`src/rtl/frame_window_capture.sv`:
```
// frame_window_capture: copies a rectangular window of one colour
// channel (or luma) from the pixel stream into a linear word memory.
module frame_window_capture #(
    parameter int H_START     = 320,
    parameter int V_START     = 240,
    parameter int H_RES       = 160,
    parameter int V_RES       = 120,
    parameter int ADDR_W      = 15,
    parameter int PIX_W       = 10,
    parameter int SKIP_FRAMES = 5
) (
    input  logic              iCLK,
    input  logic              iRST_N,
    input  logic [9:0]        iRed,
    input  logic [9:0]        iGreen,
    input  logic [9:0]        iBlue,
    input  logic [12:0]       iX,
    input  logic [12:0]       iY,
    input  logic              iVal,
    input  logic              iStart,
    input  logic              iAck,
    input  logic              iMode,
    input  logic [1:0]        iChanSel,
    output logic [ADDR_W-1:0] oMemAddr,
    output logic [PIX_W-1:0]  oMemData,
    output logic              oMemWE,
    output logic              oReady,
    output logic              oBusy,
    output logic              oStopCapture,
    output logic [7:0]        oFrameCount,
    output logic              oLed
);

    typedef enum logic [1:0] {IDLE, WAIT, CAP, DONE} state_t;

    // Bounds kept one bit wider than the coordinates so H_START+H_RES
    // cannot wrap.
    localparam logic [13:0] X_LO   = 14'(H_START);
    localparam logic [13:0] X_HI   = 14'(H_START + H_RES);
    localparam logic [13:0] X_LAST = 14'(H_START + H_RES - 1);
    localparam logic [13:0] Y_LO   = 14'(V_START);
    localparam logic [13:0] Y_HI   = 14'(V_START + V_RES);
    localparam logic [13:0] Y_LAST = 14'(V_START + V_RES - 1);

    state_t      state;
    logic [7:0]  skipCnt;
    logic        modeReg;
    logic [1:0]  chanReg;

    logic [13:0]       xExt;
    logic [13:0]       yExt;
    logic              origin;
    logic              inWin;
    logic              lastPix;
    logic [12:0]       dx;
    logic [12:0]       dy;
    logic [ADDR_W-1:0] pixAddr;
    logic [11:0]       lumaSum;
    logic [9:0]        chanVal;
    logic [PIX_W-1:0]  pixData;

    assign xExt    = {1'b0, iX};
    assign yExt    = {1'b0, iY};
    assign origin  = iVal && (xExt == X_LO) && (yExt == Y_LO);
    assign inWin   = iVal && (xExt >= X_LO) && (xExt < X_HI)
                          && (yExt >= Y_LO) && (yExt < Y_HI);
    assign lastPix = inWin && (xExt == X_LAST) && (yExt == Y_LAST);

    // Window-relative offsets; row stride is the window width.
    assign dx      = iX - 13'(H_START);
    assign dy      = iY - 13'(V_START);
    assign pixAddr = ADDR_W'(dy) * ADDR_W'(H_RES) + ADDR_W'(dx);

    assign lumaSum = {2'b00, iRed} + {1'b0, iGreen, 1'b0} + {2'b00, iBlue};

    // Channel selection uses the mode latched at arm time.
    always_comb begin
        chanVal = iRed;
        case (chanReg)
            2'd0:    chanVal = iRed;
            2'd1:    chanVal = iGreen;
            2'd2:    chanVal = iBlue;
            default: chanVal = 10'(lumaSum >> 2);
        endcase
    end

    assign pixData = PIX_W'(chanVal >> (10 - PIX_W));

    // Capture FSM with all outputs registered.
    always_ff @(posedge iCLK) begin
        if (!iRST_N) begin
            state        <= IDLE;
            skipCnt      <= '0;
            modeReg      <= 1'b0;
            chanReg      <= '0;
            oMemAddr     <= '0;
            oMemData     <= '0;
            oMemWE       <= 1'b0;
            oReady       <= 1'b0;
            oBusy        <= 1'b0;
            oStopCapture <= 1'b0;
            oFrameCount  <= '0;
            oLed         <= 1'b0;
        end else begin
            oMemWE <= 1'b0;
            if (origin)
                oFrameCount <= oFrameCount + 8'd1;
            unique case (state)
                IDLE: begin
                    if (iStart) begin
                        state   <= WAIT;
                        skipCnt <= 8'(SKIP_FRAMES);
                        modeReg <= iMode;
                        chanReg <= iChanSel;
                        oBusy   <= 1'b1;
                        oLed    <= 1'b1;
                    end
                end
                WAIT: begin
                    if (origin) begin
                        if (skipCnt == 8'd0) begin
                            oMemWE   <= 1'b1;
                            oMemAddr <= pixAddr;
                            oMemData <= pixData;
                            state    <= CAP;
                            if (lastPix) begin
                                state        <= DONE;
                                oReady       <= 1'b1;
                                oStopCapture <= ~modeReg;
                                oBusy        <= 1'b0;
                                oLed         <= 1'b0;
                            end
                        end else begin
                            skipCnt <= skipCnt - 8'd1;
                        end
                    end
                end
                CAP: begin
                    if (inWin) begin
                        oMemWE   <= 1'b1;
                        oMemAddr <= pixAddr;
                        oMemData <= pixData;
                        if (lastPix) begin
                            state        <= DONE;
                            oReady       <= 1'b1;
                            oStopCapture <= ~modeReg;
                            oBusy        <= 1'b0;
                            oLed         <= 1'b0;
                        end
                    end
                end
                DONE: begin
                    if (iStart) begin
                        state        <= WAIT;
                        skipCnt      <= 8'(SKIP_FRAMES);
                        modeReg      <= iMode;
                        chanReg      <= iChanSel;
                        oReady       <= 1'b0;
                        oStopCapture <= 1'b0;
                        oBusy        <= 1'b1;
                        oLed         <= 1'b1;
                    end else if (iAck) begin
                        state        <= IDLE;
                        oReady       <= 1'b0;
                        oStopCapture <= 1'b0;
                    end else if (modeReg && origin) begin
                        state    <= CAP;
                        oReady   <= 1'b0;
                        oBusy    <= 1'b1;
                        oLed     <= 1'b1;
                        oMemWE   <= 1'b1;
                        oMemAddr <= pixAddr;
                        oMemData <= pixData;
                        if (lastPix) begin
                            state  <= DONE;
                            oReady <= 1'b1;
                            oBusy  <= 1'b0;
                            oLed   <= 1'b0;
                        end
                    end
                end
                default: state <= IDLE;
            endcase
        end
    end

endmodule
```
`config.mk`:
```
export PLATFORM = ihp-sg13g2
export DESIGN_NAME = frame_window_capture
export DESIGN_NICKNAME = d
export VERILOG_FILES = /design/src/rtl/frame_window_capture.sv
export SDC_FILE = /design/constraint.sdc
export NUM_CORES = 1
export LEC_CHECK = 0
export ABC_AREA = 1
export BUFFER_PORTS_ARGS = -buffer_cell sg13g2_buf_4
export CAP_MARGIN = 20
export CORE_ASPECT_RATIO = 1.75
export CORE_MARGIN = 25
export CORE_UTILIZATION = 57
export DETAILED_ROUTE_END_ITERATION = 12
export PLACE_DENSITY = 0.83
export SLEW_MARGIN = 20
export SYNTH_ARGS = -nofsm -noshare
export SYNTH_HDL_FRONTEND = slang
export SYNTH_SLANG_ARGS = --single-unit
```
`constraint.sdc`:
```
create_clock -name iCLK -period 2.3 [get_ports iCLK]
set_input_delay 0.575 -clock iCLK [delete_from_list [all_inputs] [get_ports iCLK]]
set_output_delay 0.575 -clock iCLK [all_outputs]
set_load 0.005 [all_outputs]
```
### Word-level counts from Yosys, hierarchy flattened

Cells that the tools add are included.

* add/subtract/negate cells: 7
* $mul: 1
* $lt $le $gt $ge: 4
* eq/ne operators: 23
* muxes and demuxes: 67
* bitwise gates (word level): 1
* reductions and logical operators: 22

Operators by type and width (number)
* $mux W15: 6
* $mux W10: 6
* $pmux W10 S3: 2
* $pmux W15 S3: 1
* $eq A13 B9 Y1 const B: 3
* $mux W1: 34
* $lt A13 B9 Y1 const B: 2
* $mux W8: 3
* $ne A2 B2 Y1 const B: 9
* $mux W2: 8
* $pmux W8 S2: 1
* $add A15 B13 Y15: 1
* $eq A13 B8 Y1 const B: 1
* $ge A13 B8 Y1 const B: 1
* $ge A13 B9 Y1 const B: 1
* $mul A13 B3 Y10 const B: 1
* $sub A13 B8 Y13 const B: 1
* $sub A13 B9 Y13 const B: 1
* $add A10 B11 Y12: 1
* $add A12 B10 Y12: 1
* $reduce_and A6 Y1: 2
* $reduce_and A5 Y1: 2
* $logic_and A1 B1 Y1: 9
* $ne A3 B3 Y1 const B: 3
* 18 further kinds: 25

* register bits: 51
* bits of input ports: 64
* output and inout port bits: 38
* word-level logic and storage cells: 137

### Depth between registers and ports, before layout

* depth in word-level cells: 12
* depth in mapped cells: 19
* mapped depth without buffers: 19

### Worst setup path before layout

No wires, ideal clock.

* path kind: in2reg
* from: input iY[4]
* to: register oMemAddr[14]
* library setup time: 122 ps
* data arrival time: 1868 ps
* data required time: 2178 ps
* setup slack: 310 ps
* stages on the path: 17
* buffers on the path: 1
* cells stage by stage: buf_16 > xnor2_1 > inv_2 > nand2_2 > nand3_1 > nor2b_2 > nand2_2 > nand2_2 > nand2b_2 > o21ai_1 > xnor2_1 > xnor2_1 > nand2_2 > nand2_2 > nand2_2 > xnor2_1 > a21oi_2

* longest elaborated chain between the ends: 7
* elaborated cells on any way between the ends: 21
* those cells by class: add/sub (2); mul (1); order compare (2); eq/ne (4); mux (7); reduce/logical (5)

Ends and longest elaborated chain
* start: declaration: RTL line 18 `input logic [12:0] iY,`
* $sub A13 B8 Y13: RTL line 71 `assign dy = iY - 13'(V_START);`
* $mul A13 B3 Y10: RTL line 72 `assign pixAddr = ADDR_W'(dy) * ADDR_W'(H_RES) + ADDR_W'(dx);`
* $add A15 B13 Y15: RTL line 72
* $mux W15: RTL line 166 `end else if (modeReg && origin) begin`
* $mux W15: RTL line 162 `end else if (iAck) begin`
* $mux W15: RTL line 153 `if (iStart) begin`
* $pmux W15 S3: RTL line 108 `unique case (state)`
* end signal: assignment: RTL line 123 `oMemAddr <= pixAddr;`
* end signal: assignment: RTL line 141 `oMemAddr <= pixAddr;`
* end signal: assignment: RTL line 172 `oMemAddr <= pixAddr;`
* end: declaration: RTL line 24 `output logic [ADDR_W-1:0] oMemAddr,`

Several ways; a longest one is shown, not always the timed one. The select of a mux whose other input is x is not followed.
A chain may end at the register's enable or synchronous reset.

### Final worst setup path

* from: input iY[0]
* to: register oFrameCount[7]

* longest elaborated chain between the ends: 2

Ends and longest elaborated chain
* $eq A13 B8 Y1: RTL line 64 `assign origin = iVal && (xExt == X_LO) && (yExt == Y_LO);`
* $logic_and A1 B1 Y1: RTL line 64
* end signal: assignment: RTL line 107 `oFrameCount <= oFrameCount + 8'd1;`
* end: declaration: RTL line 30 `output logic [7:0] oFrameCount,`

No other way between the ends.

==> flow_summary.toml <==
[placement]
place_congestion = 0.555
place_area_mm2 = 0.00939
portBuffers = 101
dpl.hpwl_um = 15900

[worst_setup_path]
r2r_slack_ns = 0.53
worst_setup_path_start_kind = "input pin"
end_kind = "flop"
critPathRequiredTime_ns = 2.35
r2r_end = "oMemAddr[12]"
worst_ep_arrival_time_ns = 2.17
critPathLaunch = "iY[0]"
critPathMaxFanout = 4
endpoint = "oFrameCount[7]"
reg2reg_depth = 15
rr_startpoint = "skipCnt[0]"
critical_path_class = "in2reg"

[routing]
wl_per_cell_um = 23.0
via_per_inst = 5.71
dr_total_vias = 4520
drc = 0
dr.first_iter.drc_count = 398
first_pass_iters = 4
wl_um = 18200
antenna_left = 0

[grt]
grt_max_degree = 9
track_usage_pct = 8.78
grt_first_pass_wirelength_um = 28100
overflow = 0
grt_antenna_before_repair = 0
grt_pass1_vias = 4254

[logic_synthesis]
yosysTopAreaCell = "dfrbpq_1"
synth_top_area_share_pct = 32.0
ys_seq_area_share_pct = 32.0
synth_seq_cells = 50
synth_area_mm2 = 0.00766
synth_cell_types = 34
avgSynthCellArea_um2 = 12.3
synth_cells = 624
synth_area_leaders = "dfrbpq_1 32%, nand2_1 8.5%, xnor2_1 7.8%"
yosysWarnings = 1

[sta]
finalHoldViolCount = 0
tightest_slew_ns = 0.336
drv_fanout = 0
fmax_ghz = 0.471
relSlewSlack_pct = 86.6
setup_tns_ns = 0
fin_crit_sh_pct = 92.4
clock_skew_ns = 0.00328
final_max_slew_viol_count = 0
rsz0062_at_grt = "false"
setup_violations = 0
finalCriticalPeriod_ns = 2.12

[final_layout]
register_area_mm2 = 0.00245
fill_cells = 678
multi_input_area_mm2 = 0.00451
syn_to_final_growth_pct = 25.7
drive_gt1_share_pct = 18.8
diodes = 0
post-route-cell-area_mm2 = 0.00964
nets = 851

[clock_network]
postCtsResizedCells = 0
cts_setup_buffers = 0
clock_path_buffers = 2
ctsHoldBuffers = 0
cts_tree = "done"
cts_root_buf = "buf_8"
path_clk_slew_ns = 0.03
numCtsBuffers = 9
clock_sinks = 50
insertion_delay_ns = 0.18
cts_max_level = 3

[floorplanning]
die_w_um = 138
tapCellCount = 0
rows = 40
core-area_mm2 = 0.0131
initial_utilization_pct = 58.3
io_pins = 102
die_h_um = 203
dieArea_mm2 = 0.0280

[worst_hold_path]
hold_path_class = "reg2reg"

[status]
status = "finished, final reports clean"

[power_and_ir_drop]
vdd_ir_drop_max_mv = 2.38
pwr_density_cell_mw_per_mm2 = 269
p_leak_nw = 271

[run]
max_cap_viol_count = 0
## state kept, by name (all words and copies together), names as in the netlist
name / cells
oMemData: 10
oMemAddr: 15
state: 2
oReady: 1
modeReg: 1
oFrameCount: 8
oMemWE: 1
skipCnt: 8
chanReg: 2
oBusy: 1
oStopCapture: 1
## synthesized netlist by cell type (all sizes together)
library cell and instances:
a21o 4, a21oi 55, a221oi 1, a22oi 3, and2 11, and3 2
buf 15, dfrbpq 50, inv 86, nand2 107, nand2b 12, nand3 28
nand3b 4, nand4 8, nor2 57, nor2b 28, nor3 18, nor4 21
o21ai 60, or2 1, tiehi 1, xnor2 41, xor2 11
## area by class of cell
| cell class | instances | area share, % |
|---|---|---|
| Clock buffer | 9 | 2.20 |
| Multi-Input combinational cell | 472 | 46.8 |
| Clock inverter | 6 | 0.339 |
| Inverter | 86 | 4.95 |
| Timing Repair Buffer | 118 | 16.5 |
| Tie cell | 50 | 3.77 |
| Sequential cell | 50 | 25.4 |
## per-layer routing
layer	vias to the layer above	GRT usage [%]	part of all wire, %	wire length [um]
Metal3	209	11.3	37	6760
Metal5	-	0	0.088	16
Metal2	1950	24.5	56	10100
Metal1	2357	-	-	-
Metal4	4	0.932	7.2	1300
## kinds of logic after synthesis
family	share of synthesized area (%)
compound gates	15.0
simple gates	34.0
flops	32.0
xor+xnor	9.85
other cells	0.0947
buf+inv	9.09
## metrics by stage
step / std cells / setup WS, ns / hold slack (ns) / total power [mW] / utilization [%]
5_1_grt: 791 / 0.0388 / 0.315 / 2.72 / 73.4
3_3_place_gp: 776 / 0.154 / 0.282 / 2.04 / 71.5
6_report: 791 / 0.176 / 0.297 / 2.59 / 73.4
2_1_floorplan: 673 / 0.310 / 0.270 / 1.85 / -
4_1_cts: 791 / 0.215 / 0.296 / 2.59 / 73.4
3_5_place_dp: 776 / 0.0310 / 0.287 / 2.07 / 71.5
## where the power goes
part           switching (mW)  internal, mW
clock network           0.220         0.296
registers              0.0257          1.24
logic                   0.488         0.318
## cells in the final DEF, fill, tap and decap left out, drive strengths merged
| cell | instances |
|---|---|
| buf | 127 |
| a21oi | 55 |
| inv | 92 |
| a21o | 4 |
| nand4 | 8 |
| tiehi | 50 |
| and2 | 11 |
| dfrbpq | 50 |
| or2 | 1 |
| nor3 | 18 |
| nand2 | 107 |
| and3 | 2 |
| xnor2 | 41 |
| nand2b | 12 |
| o21ai | 60 |
| nand3b | 4 |
| a221oi | 1 |
| nor2 | 57 |
| nor2b | 28 |
| nor4 | 21 |
| xor2 | 11 |
| a22oi | 3 |
| nand3 | 28 |
## worst max-delay path: stages
cell	delay (ns)
buf_4	0.07
nor2_1	0.16
nand2_1	0.10
nor4_1	0.12
nand4_1	0.16
nor2_2	0.14
and2_1	0.15
nand2_2	0.07
nor2b_2	0.08
nand2_1	0.06
inv_1	0.04
nand2_2	0.05
nor2b_1	0.10
and2_1	0.14
o21ai_1	0.07
a21oi_1	0.08
## worst min path at each step
stage / start / to / slack (ns) / depth (start not counted)
final: oReady / oReady / 0.30 / 2
after floorplan: skipCnt[7] / skipCnt[7] / 0.27 / 2
after global routing: oReady / oReady / 0.32 / 2
after global placement: oFrameCount[7] / oFrameCount[7] / 0.28 / 1
after detailed placement: oReady / oReady / 0.29 / 2
after CTS: oReady / oReady / 0.30 / 2
No activity file was read; power rests on OpenSTA's default activity.
